Note: the PDK is modified. The flow below ran on IHP SG13G2 with a modified .lib file, in which the cells' delays, pin capacitances and power were randomly rescaled. The results are therefore not those of the original IHP SG13G2. The other PDK files (.lef, .gds, wire RC) are unchanged.

<file path="config.mk">
export PLATFORM = ihp-sg13g2
export DESIGN_NAME = ic_fill_unit
export DESIGN_NICKNAME = d
export VERILOG_FILES = /design/src/rtl/ic_fill_unit.sv
export SDC_FILE = /design/constraint.sdc
export NUM_CORES = 1
export LEC_CHECK = 0
export ABC_AREA = 1
export BUFFER_PORTS_ARGS = -buffer_cell sg13g2_buf_2
export CAP_MARGIN = 10
export CORE_UTILIZATION = 45
export CTS_BUF_LIST = sg13g2_buf_2
export CTS_CLUSTER_SIZE = 6
export DETAILED_ROUTE_END_ITERATION = 7
export LIB_FILES = /design/modified/sg13g2_stdcell_typ_1p20V_25C.lib
export PLACE_DENSITY_LB_ADDON = 0.25
export SLEW_MARGIN = 20
export SYNTH_ARGS = -nofsm -noshare
export SYNTH_HDL_FRONTEND = slang
export SYNTH_SLANG_ARGS = --single-unit
</file>
<file path="constraint.sdc">
create_clock -name clk -period 4.9 [get_ports clk]
set_input_delay 0.735 -clock clk [delete_from_list [all_inputs] [get_ports clk]]
set_output_delay 0.735 -clock clk [all_outputs]
set_load 0.02 [all_outputs]
</file>
<file path="src/rtl/ic_fill_unit.sv">
// Instruction-cache fill stage: pops packed {ins, cnt, valid} words from the DDR
// instruction FIFO, writes valid instructions into the cache and tracks fill progress.
module ic_fill_unit #(
   parameter int ISA_WIDTH        = 30,
   parameter int ISA_DEPTH        = 72,
   parameter int CACHE_ADDR_WIDTH = 7
) (
   input  logic                        clk,
   input  logic                        rst,
   input  logic                        fill_req,
   input  logic [7:0]                  fill_len,
   input  logic [ISA_WIDTH+8:0]        fifo_dout,
   input  logic                        fifo_empty,
   output logic                        fifo_rd_en,
   output logic                        cache_wr_en,
   output logic [CACHE_ADDR_WIDTH-1:0] cache_wr_addr,
   output logic [ISA_WIDTH-1:0]        cache_wr_data,
   output logic                        fill_busy,
   output logic                        fill_done,
   output logic                        fill_err,
   output logic [1:0]                  fsm_state
);

   // Handshake: a pop is a one-cycle fifo_rd_en pulse; the popped word is on
   // fifo_dout exactly one cycle later, when rd_pending is high and it is consumed.

   typedef enum logic [1:0] {
      IDLE = 2'd0,
      FILL = 2'd1,
      DONE = 2'd2
   } state_t;

   localparam logic [8:0] DEPTH_LIMIT = 9'(ISA_DEPTH);

   state_t                        state, state_n;
   logic [7:0]                    len, len_n;
   logic [7:0]                    received, received_n;
   logic [7:0]                    expected, expected_n;
   logic                          rd_pending;
   logic                          err_n;
   logic                          done_n;
   logic                          wr_en_n;
   logic [CACHE_ADDR_WIDTH-1:0]   wr_addr_n;
   logic [ISA_WIDTH-1:0]          wr_data_n;

   logic                          w_valid;
   logic [7:0]                    w_cnt;
   logic [ISA_WIDTH-1:0]          w_ins;
   logic                          cnt_in_range;
   logic [8:0]                    in_flight;

   assign w_valid      = fifo_dout[0];
   assign w_cnt        = fifo_dout[8:1];
   assign w_ins        = fifo_dout[ISA_WIDTH+8:9];
   assign cnt_in_range = ({1'b0, w_cnt} < DEPTH_LIMIT);

   // Counting the word still in flight keeps us from popping words of the next fill.
   assign in_flight  = {1'b0, received} + {8'd0, rd_pending};
   assign fifo_rd_en = (state == FILL) && !fifo_empty && (in_flight < {1'b0, len});

   assign fill_busy = (state == FILL) || (state == DONE);
   assign fsm_state = state;

   always_comb begin
      state_n    = state;
      len_n      = len;
      received_n = received;
      expected_n = expected;
      err_n      = fill_err;
      done_n     = 1'b0;
      wr_en_n    = 1'b0;
      wr_addr_n  = cache_wr_addr;
      wr_data_n  = cache_wr_data;
      case (state)
         IDLE: begin
            if (fill_req) begin
               err_n = 1'b0;
               if (fill_len != 8'd0) begin
                  len_n      = fill_len;
                  received_n = 8'd0;
                  expected_n = 8'd0;
                  state_n    = FILL;
               end else begin
                  done_n = 1'b1;
               end
            end
         end
         FILL: begin
            if (rd_pending && w_valid) begin
               if (cnt_in_range) begin
                  wr_en_n   = 1'b1;
                  wr_addr_n = w_cnt[CACHE_ADDR_WIDTH-1:0];
                  wr_data_n = w_ins;
               end
               if (!cnt_in_range || (w_cnt != expected)) begin
                  err_n = 1'b1;
               end
               // Out-of-range words still count so a bad stream cannot stall the fill.
               received_n = received + 8'd1;
               expected_n = expected + 8'd1;
               if (received_n == len) begin
                  state_n = DONE;
                  done_n  = 1'b1;
               end
            end
         end
         DONE: begin
            state_n = IDLE;
         end
         default: begin
            state_n = IDLE;
         end
      endcase
   end

   always_ff @(posedge clk or negedge rst) begin
      if (!rst) begin
         state         <= IDLE;
         len           <= 8'd0;
         received      <= 8'd0;
         expected      <= 8'd0;
         rd_pending    <= 1'b0;
         fill_err      <= 1'b0;
         fill_done     <= 1'b0;
         cache_wr_en   <= 1'b0;
         cache_wr_addr <= '0;
         cache_wr_data <= '0;
      end else begin
         state         <= state_n;
         len           <= len_n;
         received      <= received_n;
         expected      <= expected_n;
         rd_pending    <= fifo_rd_en;
         fill_err      <= err_n;
         fill_done     <= done_n;
         cache_wr_en   <= wr_en_n;
         cache_wr_addr <= wr_addr_n;
         cache_wr_data <= wr_data_n;
      end
   end

endmodule

</file>
<file path="ihp-sg13g2_excerpts/config.mk">
# Excerpt of ihp-sg13g2/config.mk
# The design's config.mk overrides what is set with ?=.
export DONT_USE_CELLS += \
sg13g2_lgcp_1 \
sg13g2_sighold \
sg13g2_slgcp_1 \
sg13g2_dfrbp_2
export MIN_ROUTING_LAYER    ?= Metal2
export MAX_ROUTING_LAYER    ?= Metal5
</file>
<file path="ihp-sg13g2_excerpts/tech.lef">
# Excerpt of ihp-sg13g2/lef/sg13g2_tech.lef
LAYER Metal2
  TYPE ROUTING ;
  DIRECTION VERTICAL ;
  PITCH 0.48 ;
  WIDTH 0.20 ;
END Metal2
LAYER Metal3
  TYPE ROUTING ;
  DIRECTION HORIZONTAL ;
  PITCH 0.42 ;
  WIDTH 0.20 ;
END Metal3
LAYER Metal4
  TYPE ROUTING ;
  DIRECTION VERTICAL ;
  PITCH 0.48 ;
  WIDTH 0.20 ;
END Metal4
LAYER Metal5
  TYPE ROUTING ;
  DIRECTION HORIZONTAL ;
  PITCH 0.42 ;
  WIDTH 0.20 ;
END Metal5
# Excerpt of ihp-sg13g2/lef/sg13g2_stdcell.lef
SITE CoreSite
  CLASS CORE ;
  SIZE 0.48 BY 3.78 ;
END CoreSite
</file>
<file path="ihp-sg13g2_excerpts/setRC.tcl">
# Excerpt of ihp-sg13g2/setRC.tcl
# kohm/um and pF/um, for estimates until the routed wires are extracted.
set_layer_rc -layer Metal2 -resistance 2.53519E-03 -capacitance 1.69121E-04
set_layer_rc -layer Metal3 -resistance 1.54329E-03 -capacitance 1.82832E-04
set_layer_rc -layer Metal4 -resistance 6.31424E-04 -capacitance 1.66454E-04
set_layer_rc -layer Metal5 -resistance 6.84051E-04 -capacitance 8.57431E-05
set_wire_rc -signal -resistance 2.07259E-03 -capacitance 1.73072E-04
set_wire_rc -clock -resistance 2.48603E-03 -capacitance 1.44812E-04
</file>
<file path="ihp-sg13g2_excerpts/modified/cells.lib">
/* modified .lib: these are not the original PDK's values */
/* An excerpt, not the whole library; the values are the modified ones that the flow read. It holds,
   for a selection of cell families, the type with the most total area after synthesis of run 1.
   Some cells of the worst setup path after layout of run 1 are included. Delay tables are given for
   some arcs of that path, cut to the rows and columns near its slews and loads. Of an arc's
   conditions, only those that set its delay on the path are kept. The other tables are samples, cut
   to their first index points. Everything else is left out. */
/* /design/modified/sg13g2_stdcell_typ_1p20V_25C.lib (modified) */
library (sg13g2_stdcell_typ_1p20V_25C) {
  delay_model : table_lookup;
  capacitive_load_unit (1,pf);
  leakage_power_unit : "1pW";
  time_unit : "1ns";
  voltage_unit : "1V";
  input_threshold_pct_fall : 50;
  input_threshold_pct_rise : 50;
  nom_voltage : 1.2;
  output_threshold_pct_fall : 50;
  output_threshold_pct_rise : 50;
  slew_lower_threshold_pct_fall : 20;
  slew_lower_threshold_pct_rise : 20;
  slew_upper_threshold_pct_fall : 80;
  slew_upper_threshold_pct_rise : 80;
  power_lut_template (POWER_7x7ds1) {
    variable_1 : input_transition_time;
    variable_2 : total_output_net_capacitance;
  }
  lu_table_template (TIMING_DELAY_7x7ds1) {
    variable_1 : input_net_transition;
    variable_2 : total_output_net_capacitance;
  }
  power_lut_template (passive_POWER_7x1ds1) {
    variable_1 : input_transition_time;
  }
  cell (sg13g2_a21o_1) {
    area : 12.7008;
    pin (X) {
      direction : "output";
      function : "((A1*A2)+B1)";
      timing () {
        related_pin : "A2";
        timing_sense : positive_unate;
        timing_type : combinational;
        when : "!B1";
        cell_fall (TIMING_DELAY_7x7ds1) {
          index_1 ("0.0966, 0.174");
          index_2 ("0.001, 0.0234, 0.039");
          values ( \
            "0.225385, 0.336771, 0.398533", \
            "0.262576, 0.376315, 0.438584" \
          );
        }
      }
    }
    pin (A1) {
      direction : "input";
      capacitance : 0.00241865;
    }
    pin (A2) {
      direction : "input";
      capacitance : 0.00249853;
    }
    pin (B1) {
      direction : "input";
      capacitance : 0.00234215;
    }
  }
  cell (sg13g2_a21oi_1) {
    area : 9.072;
    cell_leakage_power : 204.914;
    pin (Y) {
      direction : "output";
      function : "!((A1*A2)+B1)";
    }
    pin (A1) {
      direction : "input";
      capacitance : 0.00268239;
    }
    pin (A2) {
      direction : "input";
      capacitance : 0.00271405;
    }
    pin (B1) {
      direction : "input";
      capacitance : 0.00256168;
    }
  }
  cell (sg13g2_buf_2) {
    area : 9.072;
    pin (X) {
      direction : "output";
      function : "A";
      timing () {
        related_pin : "A";
        timing_sense : positive_unate;
        timing_type : combinational;
        cell_rise (TIMING_DELAY_7x7ds1) {
          index_1 ("0.0186, 0.0966");
          index_2 ("0.001, 0.0468");
          values ( \
            "0.067282, 0.151442", \
            "0.11221, 0.197668" \
          );
        }
      }
    }
    pin (A) {
      direction : "input";
      capacitance : 0.00217399;
    }
  }
  cell (sg13g2_buf_8) {
    area : 23.5872;
    cell_leakage_power : 900.497;
    pin (X) {
      direction : "output";
      function : "A";
    }
    pin (A) {
      direction : "input";
      capacitance : 0.0071096;
    }
  }
  cell (sg13g2_dfrbpq_1) {
    area : 48.9888;
    cell_leakage_power : 633.04;
    pin (Q) {
      direction : "output";
      function : "IQ";
      timing () {
        related_pin : "CLK";
        timing_sense : non_unate;
        timing_type : rising_edge;
        cell_rise (TIMING_DELAY_7x7ds1) {
          index_1 ("0.0186, 0.0966, 0.174");
          index_2 ("0.0234, 0.039, 0.0648");
          values ( \
            "0.336765, 0.402605, 0.511848", \
            "0.394747, 0.460764, 0.569462", \
            "0.43358, 0.49958, 0.608261" \
          );
        }
      }
    }
    pin (CLK) {
      direction : "input";
      capacitance : 0.00310204;
      internal_power () {
        rise_power (passive_POWER_7x1ds1) {
          index_1 ("0.0186, 0.0966, 0.174");
          values ( \
            "0.00916884, 0.00884821, 0.00887013" \
          );
        }
      }
    }
    pin (D) {
      direction : "input";
      capacitance : 0.00158997;
    }
    pin (RESET_B) {
      direction : "input";
      capacitance : 0.00569706;
    }
    ff (IQ,IQN) {
      clear : "RESET_B'";
      clocked_on : "CLK";
      next_state : "D";
    }
  }
  cell (sg13g2_inv_1) {
    area : 5.4432;
    cell_leakage_power : 105.845;
    pin (Y) {
      direction : "output";
      function : "!(A)";
      timing () {
        related_pin : "A";
        timing_sense : negative_unate;
        timing_type : combinational;
        cell_rise (TIMING_DELAY_7x7ds1) {
          index_1 ("0.0186, 0.0966, 0.174");
          index_2 ("0.001, 0.0234");
          values ( \
            "0.020976, 0.0865948", \
            "0.0406301, 0.129927", \
            "0.0504485, 0.164251" \
          );
        }
      }
    }
    pin (A) {
      direction : "input";
      capacitance : 0.00332624;
    }
  }
  cell (sg13g2_mux2_1) {
    area : 18.144;
    cell_leakage_power : 465.581;
    pin (X) {
      direction : "output";
      function : "(!S*A0)+(S*A1)";
      timing () {
        related_pin : "A0";
        timing_sense : positive_unate;
        timing_type : combinational;
        cell_rise (TIMING_DELAY_7x7ds1) {
          index_1 ("0.0186, 0.0966");
          index_2 ("0.001, 0.0234");
          values ( \
            "0.0847611, 0.160528", \
            "0.122863, 0.198986" \
          );
        }
      }
      internal_power () {
        related_pin : "S";
        rise_power (POWER_7x7ds1) {
          index_1 ("0.0186, 0.0966, 0.174");
          index_2 ("0.001, 0.0234");
          values ( \
            "0.00707988, 0.00737675", \
            "0.00700864, 0.00729045", \
            "0.0069843, 0.00721089" \
          );
        }
      }
    }
    pin (A0) {
      direction : "input";
      capacitance : 0.00308641;
    }
    pin (A1) {
      direction : "input";
      capacitance : 0.00320192;
    }
    pin (S) {
      direction : "input";
      capacitance : 0.00560584;
    }
  }
  cell (sg13g2_nand2_1) {
    area : 7.2576;
    cell_leakage_power : 92.62;
    pin (Y) {
      direction : "output";
      function : "!(A*B)";
      timing () {
        related_pin : "A";
        timing_sense : negative_unate;
        timing_type : combinational;
        cell_fall (TIMING_DELAY_7x7ds1) {
          index_1 ("0.0186, 0.0966, 0.174");
          index_2 ("0.001, 0.0234");
          values ( \
            "0.0316568, 0.130349", \
            "0.0555778, 0.173879", \
            "0.0690613, 0.211258" \
          );
        }
      }
      internal_power () {
        related_pin : "B";
        rise_power (POWER_7x7ds1) {
          index_1 ("0.0186, 0.0966, 0.174");
          index_2 ("0.001, 0.0234, 0.039");
          values ( \
            "0.00268541, 0.00288852, 0.00285454", \
            "0.0024754, 0.00270112, 0.00270827", \
            "0.00263556, 0.00261622, 0.00266731" \
          );
        }
      }
    }
    pin (A) {
      direction : "input";
      capacitance : 0.00303023;
    }
    pin (B) {
      direction : "input";
      capacitance : 0.00312703;
    }
  }
  cell (sg13g2_nor2_1) {
    area : 7.2576;
    cell_leakage_power : 160.042;
    pin (Y) {
      direction : "output";
      function : "!(A+B)";
    }
    pin (A) {
      direction : "input";
      capacitance : 0.00325353;
    }
    pin (B) {
      direction : "input";
      capacitance : 0.00312339;
    }
  }
  cell (sg13g2_nor2_2) {
    area : 10.8864;
    pin (Y) {
      direction : "output";
      function : "!(A+B)";
      timing () {
        related_pin : "B";
        timing_sense : negative_unate;
        timing_type : combinational;
        cell_rise (TIMING_DELAY_7x7ds1) {
          index_1 ("0.0966, 0.174");
          index_2 ("0.0234, 0.039");
          values ( \
            "0.155893, 0.210512", \
            "0.189087, 0.248537" \
          );
        }
      }
    }
    pin (A) {
      direction : "input";
      capacitance : 0.00620955;
    }
    pin (B) {
      direction : "input";
      capacitance : 0.00599662;
    }
  }
  cell (sg13g2_o21ai_1) {
    area : 9.072;
    cell_leakage_power : 169.698;
    pin (Y) {
      direction : "output";
      function : "!((A1+A2)*B1)";
      timing () {
        related_pin : "A1";
        timing_sense : negative_unate;
        timing_type : combinational;
        cell_rise (TIMING_DELAY_7x7ds1) {
          index_1 ("0.0186, 0.0966");
          index_2 ("0.001, 0.0234");
          values ( \
            "0.0909044, 0.304133", \
            "0.129674, 0.348204" \
          );
        }
      }
    }
    pin (A1) {
      direction : "input";
      capacitance : 0.00337155;
    }
    pin (A2) {
      direction : "input";
      capacitance : 0.0033406;
    }
    pin (B1) {
      direction : "input";
      capacitance : 0.00320963;
    }
  }
  cell (sg13g2_xnor2_1) {
    area : 14.5152;
    cell_leakage_power : 379.796;
    pin (Y) {
      direction : "output";
      function : "!(A^B)";
      timing () {
        related_pin : "A";
        timing_sense : non_unate;
        timing_type : combinational;
        cell_rise (TIMING_DELAY_7x7ds1) {
          index_1 ("0.0186, 0.0966, 0.174");
          index_2 ("0.001, 0.0234");
          values ( \
            "0.0805062, 0.275894", \
            "0.121268, 0.323503", \
            "0.14659, 0.364623" \
          );
        }
      }
    }
    pin (A) {
      direction : "input";
      capacitance : 0.00460987;
    }
    pin (B) {
      direction : "input";
      capacitance : 0.00417241;
    }
  }
}
</file>
Results with the modified .lib:
=== The excerpt's cells in the synthesized netlist of run 1 ===
{| class="wikitable"
|+ Cells by type
! cell !! number !! area (um^2)
|-
| dfrbpq_1 || 67 || 3282.2
|-
| nand2_1 || 103 || 747.5
|-
| mux2_1 || 34 || 616.9
|-
| inv_1 || 52 || 283.0
|-
| o21ai_1 || 27 || 244.9
|-
| xnor2_1 || 8 || 116.1
|-
| nor2_1 || 9 || 65.3
|-
| nor2_2 || 5 || 54.4
|-
| buf_8 || 2 || 47.2
|-
| buf_2 || 5 || 45.4
|-
| a21oi_1 || 4 || 36.3
|-
| a21o_1 || 1 || 12.7
|-
| types not in the excerpt (10) || 55 || 562.5
|-
| total || 372 || 6114.5
|}

=== Cell delays on the worst setup path of the routed design of run 1 ===
Extracted parasitics: loads include the wires, and delays are computed at the effective capacitance, not at the whole load.

* Path type: register to output
* Clock arrival at the launching flip-flop: 0.3772 ns

{| class="wikitable"
|+ Arcs
! cell !! timing arc !! transitions !! wire delay to the input (ns) !! input slew (ns) !! load (pF) !! arc delay (ns)
|-
| dfrbpq_1 || CLK -> Q || rise -> rise || 0.0000 || 0.0799 || 0.0342 || 0.4277
|-
| nand3_1 || C -> Y || rise -> fall || 0.0001 || 0.2187 || 0.0160 || 0.2218
|-
| nor2_2 || B -> Y || fall -> rise || 0.0002 || 0.1724 || 0.0302 || 0.2140
|-
| nand3_1 || A -> Y || rise -> fall || 0.0005 || 0.1835 || 0.0132 || 0.1878
|-
| inv_1 || A -> Y || fall -> rise || 0.0001 || 0.1576 || 0.0086 || 0.0852
|-
| nand3_1 || A -> Y || rise -> fall || 0.0001 || 0.0671 || 0.0112 || 0.1310
|-
| a21o_1 || A2 -> X || fall -> fall || 0.0001 || 0.1422 || 0.0056 || 0.2702
|-
| nand2_1 || B -> Y || fall -> rise || 0.0001 || 0.0601 || 0.0038 || 0.0518
|-
| nand2_1 || A -> Y || rise -> fall || 0.0000 || 0.0382 || 0.0037 || 0.0501
|-
| inv_1 || A -> Y || fall -> rise || 0.0000 || 0.0378 || 0.0068 || 0.0442
|-
| buf_2 || A -> X || rise -> rise || 0.0001 || 0.0384 || 0.0236 || 0.1201
|}

* Arrival: 2.1828 ns
* Data required time: 4.1650 ns
* Path slack: 1.9822 ns

Results with the modified .lib:
==> impl_results.md, run 1 <==
* Status: finished, violations left
* Failing checks: fanout limit
* # diodes at 0
* RSZ-0062 raised after global routing: no
* Synth Warn # at 1
* Core area at roughly 13000 sq um
* Worst-case clock buffer depth at 2
* Metal4 wirelength from detailed routing at 96 um
* Routability Congestion at 0.538
* Share of layout cells above drive strength 1 at 0.234
* Worst Min Path Start: cache_wr_addr[3]
* Synthesized flop and latch total at 67
* N_taps at 0
* Final Hold Viols at 0
* Pre-antenna DRT Iters at 4
* Final Setup Violations at 0
* DR WL Metal3 at 5400 um
* Sequential Power Share at 0.541
* Post-synth top area share at 0.537
* Switch share at 0.305
* Post-Route Setup TNS at 0 ps
* DRT iter0 DRCs at 93
* WP data required at between 4000 and 5000 ps
* Final WL at 11200 um
* Tmin final at ~2900 ps
* Pleak at roughly 740 nW
* Max-fanout violation count at 1
* P_int at between 1 and 1.5 mW
* CTS Root Buffer Type: buf_2
* Critical Path Sink: fifo_rd_en
* Initial antenna violation count at 0
* CTS resizes at 0
* Vias/cell at approximately 5.4
* CTS tree: done
* I/O Buffers at 94
* Post-synthesis cell count at between 300 and 400
* Io pins at between 90 and 100
* Initial Utilization at 0.464
* Worst Tran Pin Value at 284 ps
* Num CTS Buffers at 17
* Commonest non-fill, non-tap cells in the layout: buf_2 (111), nand2_1 (103), dfrbpq_1 (67), inv_1 (65), mux2_1 (34)
* Post-synth top area cell: dfrbpq_1
* Nets at 549
* GRT Util Overall at 0.0680
* Global-route wire length before repair at 17900 um
* Reg-to-reg slack, setup at around 2600 ps
* Synth unique cells at 22
* Crit Reg-Reg Endpoint: cache_wr_data[28]
* Hold buffer count at CTS at 0
* Pwr Total at around 1.7 mW
* Post-Syn Area per Cell at about 16 sq um
* Setup crit start: received[0]
* Wire length on Metal2 at roughly 5700 um
* CP Max Fanout at 7
* Crit. End Element: primary output
* Antenna viol nets, final at 0
* Via count at about 2800
* Pwr/cell area at about 230 nW/um^2
* Largest net degree at the start of global routing at 17
* Die height at ~150 um
* Synth top area cells: dfrbpq_1 (54%), nand2_1 (12%), mux2_1 (10%), inv_1 (4.6%), o21ai_1 (4.0%)
* Die Wd at about 150 um
* Peak VDD IR at 5510 uV
* Reg2reg path depth at 9
* Mapped Nets at 423
* Worst min-delay path category: flop to flop
* Slew headroom at 0.887
* WP data arrival at 2180 ps
* Std-Cell Rows at 30
* Remaining DRCs at 0
* Clock sinks at 67
* DIE AREA at around 23000 sq um
* Worst setup SP type: flop
* Clk slew on worst S/H paths at roughly 80 ps
* Avg WL per Cell at ~22 um
* Combinational share of power at 0.328
* NetSw at ~510 uW
* Worst-Skew Late Latency at around 380 ps
* Area delta synth->final at 18.1%
* Setup Fix Bufs, Post-CTS at 0
* H-Tree Depth at 4
* Crit path kind: flop to primary output
* Most common cell after layout, fill and taps aside: buf_2
* Top FF cell, synth: dfrbpq_1
* Sequential area share after synthesis at 0.537
* Part of the power in the clock network at 0.130
* Layout Skew at roughly 12 ps
* Dpl hpwl at about 9200 um
* Fmax at ~340 MHz
* Mapped Area at 6110 sq um
* Final Cycle Share at 0.595
* Number of global-route vias before repair at between 2000 and 3000
* Max-Cap Viols at 0
* Reg2reg start: fsm_state[0]
* GRT overflow at 0
* Max Slew Vio Count at 0
cells in the mapped netlist, types with 5 or more instances:
| cell | count |
|---|---|
| buf_2 | 5 |
| dfrbpq_1 | 67 |
| inv_1 | 52 |
| mux2_1 | 34 |
| nand2_1 | 103 |
| nand2b_1 | 7 |
| nand3_1 | 23 |
| nand4_1 | 7 |
| nor2_1 | 9 |
| nor2_2 | 5 |
| o21ai_1 | 27 |
| xnor2_1 | 8 |
| xor2_1 | 5 |
worst min path at each step:
stage / endpoint / slack (ps) / depth (start not counted)
6_report: cache_wr_addr[3] / 450 / 2
5_1_grt: cache_wr_data[6] / 480 / 1
4_1_cts: cache_wr_addr[4] / 460 / 2
3_5_place_dp: cache_wr_addr[5] / 420 / 2
3_3_place_gp: cache_wr_addr[5] / 410 / 2
2_1_floorplan: len[2] / 420 / 2
metal layers:
| layer | vias to the layer above | track usage | share of wire |
|---|---|---|---|
| Metal2 | 1234 | 0.158 | 0.51 |
| Metal4 | 0 | 0 | 0.0086 |
| Metal5 | - | 0 | 0 |
| Metal3 | 21 | 0.118 | 0.48 |
| Metal1 | 1498 | - | - |
sequential cells by signal, summed over array words and instances (netlist names):
signal         count
cache_wr_addr      7
rd_pending         1
expected           8
fill_err           1
received           8
len                8
cache_wr_en        1
cache_wr_data     30
fsm_state          2
fill_done          1
through the flow:
step | worst slack, ps | hold WS [ps] | cells | cell area, sq um | utilization
global route | 1720 | 481 | 509 | 7220 | 0.548
detailed placement | 2440 | 423 | 479 | 7000 | 0.531
floorplan | 2770 | 418 | 372 | 6110 | -
global placement | 2490 | 414 | 479 | 7000 | 0.531
finish | 1980 | 449 | 509 | 7220 | 0.548
CTS | 1960 | 457 | 509 | 7220 | 0.548
power by group through the flow:
stage               registers [mW]  clock network, mW  logic, mW
global placement             0.916                  0      0.548
global route                 0.921              0.245      0.605
CTS                          0.906              0.222      0.556
finish                       0.903              0.217      0.548
floorplan                    0.978                  0      0.291
detailed placement           0.919                  0      0.553
worst max-delay path, cell delays in order (launching register included):
cell	delay [ps]
dfrbpq_1	430
nand3_1	220
nor2_2	210
nand3_1	190
inv_1	90
nand3_1	130
a21o_1	270
nand2_1	50
nand2_1	50
inv_1	40
buf_2	120
cell type report:
type | count | area (sq um)
clock inverter | 13 | 70.8
sequential | 67 | 3280
inverter | 52 | 283
fill | 771 | 5950
timing repair buffer | 118 | 1030
multi-input combinational | 242 | 2410
clock buffer | 17 | 154
cells by family after synthesis:
family                    after synthesis  synth area share
xor gates and xnor gates               13            0.0309
and+or+nand+nor                       163             0.214
buffers and inverters                  63            0.0697
AOI/OAI and AO/OA                      32            0.0481
DFF                                    67             0.537
muxes                                  34             0.101
(Power assumes the default switching activity.)
==> run 2: changes to the inputs <==
==> constraint.sdc (replaced) <==
create_clock -name clk -period 2.6 [get_ports clk]
set_input_delay 0.39 -clock clk [delete_from_list [all_inputs] [get_ports clk]]
set_output_delay 0.39 -clock clk [all_outputs]
set_load 0.02 [all_outputs]
Results with the modified .lib:
==> impl_results.md, run 2 (synthesized netlist as in run 1, its figures left out) <==
* Status: finished, violations left (unchanged)
* Failing checks: fanout limit (unchanged)
* Final WL at 11100 um (was 11200 um)
* Fmax at 428 MHz
* Avg WL per Cell at 21.7 um (was 22.0 um)
* Area delta synth->final at 18.8% (was 18.1%)
* Clock sinks at 67 (unchanged)
* Most common cell after layout, fill and taps aside: buf_2 (unchanged)
* Num CTS Buffers at 17 (unchanged)
* Final Setup Violations at 0 (unchanged)
* Slew headroom at 0.843 (was 0.887)
* Dpl hpwl at 8940 um (was 9170 um)
* N_taps at 0 (unchanged)
* Largest net degree at the start of global routing at 17 (unchanged)
* GRT overflow at 0 (unchanged)
* Commonest non-fill, non-tap cells in the layout: buf_2 (112), nand2_1 (103), inv_1 (65), dfrbpq_1 (65), mux2_1 (34) (was buf_2 (111), nand2_1 (103), dfrbpq_1 (67), inv_1 (65), mux2_1 (34))
* Worst setup SP type: flop (unchanged)
* DIE AREA at 23000 sq um (unchanged)
* Worst min-delay path category: input port to flop (was flop to flop)
* Max-fanout violation count at 1 (unchanged)
* WP data arrival at 1950 ps (was 2180 ps)
* Io pins at 95 (unchanged)
* Tmin final at about 2300 ps
* Worst Tran Pin Value at 395 ps (was 284 ps)
* Pre-antenna DRT Iters at 4 (unchanged)
* Clk slew on worst S/H paths at 90 ps (was 80 ps)
* GRT Util Overall at 0.0673 (was 0.0680)
* Via count at 2757 (was 2753)
* Worst-Skew Late Latency at 380 ps (about the same)
* Worst-case clock buffer depth at 2 (unchanged)
* Pleak at 747 nW (was 742 nW)
* Die height at 152 um (unchanged)
* Initial antenna violation count at 0 (unchanged)
* Filler Cells Inserted at 752 (was 771)
* Post-Route Setup TNS at 0 ps (unchanged)
* H-Tree Depth at 4 (unchanged)
* Vias/cell at 5.36 (was 5.41)
* Initial Utilization at 0.464 (unchanged)
* Number of global-route vias before repair at 2915 (was 2948)
* Pwr/cell area at 433 nW/um^2 (was 231 nW/um^2)
* Max reg flops at 30 (unchanged)
* Crit. End Element: primary output (unchanged)
* Final Cycle Share at 0.899
* Peak VDD IR at 5790 uV (was 5510 uV)
* Routability Congestion at 0.542 (was 0.538)
* Antenna viol nets, final at 0 (unchanged)
* Final Hold Viols at 0 (unchanged)
* WP data required at 2210 ps (was 4160 ps)
* Nets at 554 (was 549)
* Die Wd at 152 um (unchanged)
* CTS Root Buffer Type: buf_2 (unchanged)
* # diodes at 0 (unchanged)
* Post-Place Setup Slack at 542 ps (was 2440 ps)
* Std-Cell Rows at 30 (unchanged)
* Share of layout cells above drive strength 1 at 0.237 (was 0.234)
* Max Slew Vio Count at 0 (unchanged)
* Remaining DRCs at 0 (unchanged)
* Layout Skew at 12.7 ps (was 12.0 ps)
* Final worst setup slack at 262 ps (was 1980 ps)
* Largest reg by FF count: cache_wr_data (unchanged)
* CP Max Fanout at 5 (was 7)
* RSZ-0062 raised after global routing: no (unchanged)
* Max-Cap Viols at 0 (unchanged)
* Global-route wire length before repair at 17600 um (was 17900 um)
* DRT iter0 DRCs at 107 (was 93)
* CTS tree: done (unchanged)
* Crit path kind: flop to primary output (unchanged)
* Core area at 13200 sq um (unchanged)
* I/O Buffers at 94 (unchanged)
* Hold buffer count at CTS at 0 (unchanged)
==> run 2: cell types whose count changed in the layout (fill, tap and decap cells not counted) <==
| cell | before | now |
|---|---|---|
| dfrbpq_1 | 67 | 65 |
| buf_2 | 111 | 112 |
| buf_1 | 24 | 28 |
| dfrbpq_2 | 0 | 2 |
==> run 2: path summary, 6_finish.rpt <==
check,start,cells after the start,end,slack [ps]
hold reg to reg,cache_wr_addr[4],2,cache_wr_addr[4],450
setup / recovery,received[0],10,fifo_rd_en,260
hold / removal,fifo_dout[27],2,cache_wr_data[18],230
setup reg to reg,fsm_state[0],7,cache_wr_data[6],540
min in group asynchronous,rst,1,received[7],330
max in group asynchronous,rst,3,cache_wr_data[29],1510
==> run 2: final cells by class <==
cell class | count | area (sq um) | area share
Sequential cell | 67 | 3290 | 0.452
Multi-Input combinational cell | 242 | 2410 | 0.331
Timing Repair Buffer | 123 | 1070 | 0.147
Inverter | 52 | 283 | 0.0390
Clock buffer | 17 | 154 | 0.0212
Clock inverter | 13 | 70.8 | 0.00974
==> run 2: timing repair <==
item                                    4_1_cts  5_1_grt
resized for setup                             0        3
setup buffers                                 0        5
endpoints found under the setup margin        0        1
==> run 2: power by group <==
part / total (mW) / switching [mW] / internal [mW]
Sequential: 1.69 / 0.135 / 1.56
Combinational: 1.04 / 0.568 / 0.474
Clock: 0.411 / 0.251 / 0.160
Total: 3.14 / 0.953 / 2.19
==> run 2: metal layers <==
layer   global-route usage  up-vias  wire length [um]
Metal1                   -     1507                 -
Metal5                   0        -                 0
Metal3               0.120       23              5460
Metal4                   0        0               106
Metal2               0.153     1227              5570
==> run 2: critical path, cell delays in order (launching register included) <==
cell and delay (ps):
dfrbpq_2 350, nand3_1 170, nor2_2 160, nand3_1 160
inv_1 80, nand3_1 130, a21o_1 250, nand2_1 50
nand2_1 50, inv_1 40, buf_2 120
==> run 2: per-stage QoR <==
stage	total power, mW	utilization	instance area (sq um)	hold slack (ps)	cells
global placement	2.75	0.531	7000	415	479
CTS	3.17	0.548	7220	199	509
finish	3.14	0.552	7260	231	514
global route	3.35	0.552	7260	164	514
detailed placement	2.77	0.531	7000	415	479
floorplan	2.39	-	6110	418	372
==> run 3: changes to the inputs <==
==> constraint.sdc (replaced) <==
create_clock -name clk -period 2.2 [get_ports clk]
set_input_delay 0.33 -clock clk [delete_from_list [all_inputs] [get_ports clk]]
set_output_delay 0.33 -clock clk [all_outputs]
set_load 0.02 [all_outputs]
Results with the modified .lib:
==> impl_results.md, run 3 (synthesized netlist as in run 1, its figures left out) <==
* Slew headroom at 0.881 (was 0.843)
* CP most frequent cell: nand2_2 (was nand3_1)
* GRT Util Overall at 0.0713 (was 0.0673)
* Final design utilization at 0.571 (was 0.552)
* Final worst setup slack at -49.9 ps (was 262 ps)
* WP data required at 1870 ps (was 2210 ps)
* Dpl hpwl at 8890 um (was 8940 um)
* Max-Cap Viols at 0 (unchanged)
* DP Cell Count at 480 (was 479)
* Reg2reg path depth at 15 (was 7)
* N_taps at 0 (unchanged)
* Crit path kind: flop to primary output (unchanged)
* DIE AREA at 23000 sq um (unchanged)
* Std-Cell Rows at 30 (unchanged)
* Worst min-delay path category: input port to flop (unchanged)
* Global-route wire length before repair at 18800 um (was 17600 um)
* CTS tree: done (unchanged)
* Avg WL per Cell at 22.4 um (was 21.7 um)
* Clock sinks at 67 (unchanged)
* Worst setup SP type: flop (unchanged)
* Io pins at 95 (unchanged)
* Worst-Skew Late Latency at 370 ps (was 380 ps)
* Peak VDD IR at 6320 uV (was 5790 uV)
* Clk slew on worst S/H paths at 80 ps (was 90 ps)
* Final Hold Viols at 0 (unchanged)
* Pwr/cell area at 500 nW/um^2 (was 433 nW/um^2)
* Crit. End Element: primary output (unchanged)
* Final Setup Violations at 1 (was 0)
* Largest net degree at the start of global routing at 17 (unchanged)
* Layout Skew at 14.5 ps (was 12.7 ps)
* Vias/cell at 5.37 (was 5.36)
* Tmin final at about 2200 ps
* Max Slew Vio Count at 0 (unchanged)
* Largest reg by FF count: cache_wr_data (unchanged)
* GRT overflow at 0 (unchanged)
* Pre-antenna DRT Iters at 4 (unchanged)
* Remaining DRCs at 0 (unchanged)
* Hold path cells at 2 (unchanged)
* CTS Root Buffer Type: buf_2 (unchanged)
* DRT iter0 DRCs at 222 (was 107)
* WP data arrival at 1920 ps (was 1950 ps)
* Via count at 2886 (was 2757)
* Crit-path cells: nand3_1, nor2_2, buf_2, nand3_1, buf_1, nand2_2, nand2_2, nand2_2, nand2b_1, nand2_1, nand2_2, nand2_2, inv_2, buf_8 (was nand3_1, nor2_2, nand3_1, inv_1, nand3_1, a21o_1, nand2_1, nand2_1, inv_1, buf_2)
* Max-fanout violation count at 1 (unchanged)
* Status: finished, violations left (unchanged)
* # diodes at 0 (unchanged)
* Die Wd at 152 um (unchanged)
* Commonest non-fill, non-tap cells in the layout: buf_2 (118), nand2_1 (88), inv_1 (64), dfrbpq_1 (64), buf_1 (43) (was buf_2 (112), nand2_1 (103), inv_1 (65), dfrbpq_1 (65), mux2_1 (34))
* Nets at 577 (was 554)
* Pleak at 719 nW (was 747 nW)
* Worst-case clock buffer depth at 2 (unchanged)
* Most common cell after layout, fill and taps aside: buf_2 (unchanged)
* Max reg flops at 30 (unchanged)
* Fin cells at 537 (was 514)
* Worst Tran Pin Value at 297 ps (was 395 ps)
* Initial antenna violation count at 0 (unchanged)
* Antenna viol nets, final at 0 (unchanged)
* RSZ-0062 raised after global routing: yes (was no)
* Routability Congestion at 0.539 (was 0.542)
* Initial Utilization at 0.464 (unchanged)
* CP Max Fanout at 4 (was 5)
* Area delta synth->final at 23.1% (was 18.8%)
* Fmax at around 440 MHz
* Num CTS Buffers at 17 (unchanged)
* Number of global-route vias before repair at 3053 (was 2915)
* Final Cycle Share at 1.02
* Slowest stage delay, CP at 340 ps (was 350 ps)
* Failing checks: fanout limit, setup timing (was fanout limit)
* Die height at 152 um (unchanged)
* Share of layout cells above drive strength 1 at 0.276 (was 0.237)
* CP max-delay cell: dfrbpq_2 (unchanged)
* Core area at 13200 sq um (unchanged)
* H-Tree Depth at 4 (unchanged)
* I/O Buffers at 94 (unchanged)
* Final WL at 12000 um (was 11100 um)
## run 3: through the flow
| step | hold slack [ps] | setup WS (ps) | instance area, sq um | TNS (ps) | power, mW |
|---|---|---|---|---|---|
| after floorplan | 418 | 479 | 6110 | 0 | 2.83 |
| after global placement | 411 | 260 | 7010 | 0 | 3.26 |
| after detailed placement | 415 | 198 | 7010 | 0 | 3.27 |
| after CTS | 141 | 7.78 | 7440 | 0 | 3.78 |
| after global routing | 102 | -256 | 7530 | -408 | 4.00 |
| final | 181 | -49.9 | 7530 | -49.9 | 3.76 |
## run 3: final timing paths
path,start,end,slack (ps)
setup / recovery,received[0],fifo_rd_en,-50
max in group asynchronous,rst,cache_wr_addr[5],1220
hold / removal,fifo_dout[19],cache_wr_data[10],180
setup reg to reg,received[0],fill_done,110
hold reg to reg,cache_wr_addr[5],cache_wr_addr[5],450
min in group asynchronous,rst,expected[7],470
## run 3: repair_timing
item / 4_1_cts / 5_1_grt
pin swaps: 3 / 12
endpoints found under the setup margin: 1 / 4
hold buffers: 0 / 0
setup buffers: 27 / 10
resized for setup: 6 / 21
## run 3: routing by layer
metal   wire (um)  part of all wire  global-route usage  up-vias
Metal5          0                 0                   0        -
Metal4        392             0.033             0.00177        0
Metal3       5560              0.46               0.123       63
Metal2       6060              0.50               0.166     1267
Metal1          -                 -                   -     1556
## run 3: cell type report
type / instances / area, sq um
clock inverters: 13 / 70.8
inverters: 52 / 285
multi-input cells: 242 / 2460
fillers: 734 / 5640
clock buffers: 17 / 154
repair buffers: 146 / 1270
flip-flops and latches: 67 / 3290
## run 3: power breakdown
| part | internal, mW | total (mW) | switching (mW) |
|---|---|---|---|
| registers | 1.84 | 2.01 | 0.164 |
| clock network | 0.189 | 0.484 | 0.295 |
| logic | 0.580 | 1.27 | 0.692 |
| total | 2.61 | 3.76 | 1.15 |
## run 3: critical path, delay by kind of cell (launching register included)
family / cells / cell delay, ps
buf+inv: 4 / 430
flops: 1 / 340
simple gates: 10 / 780
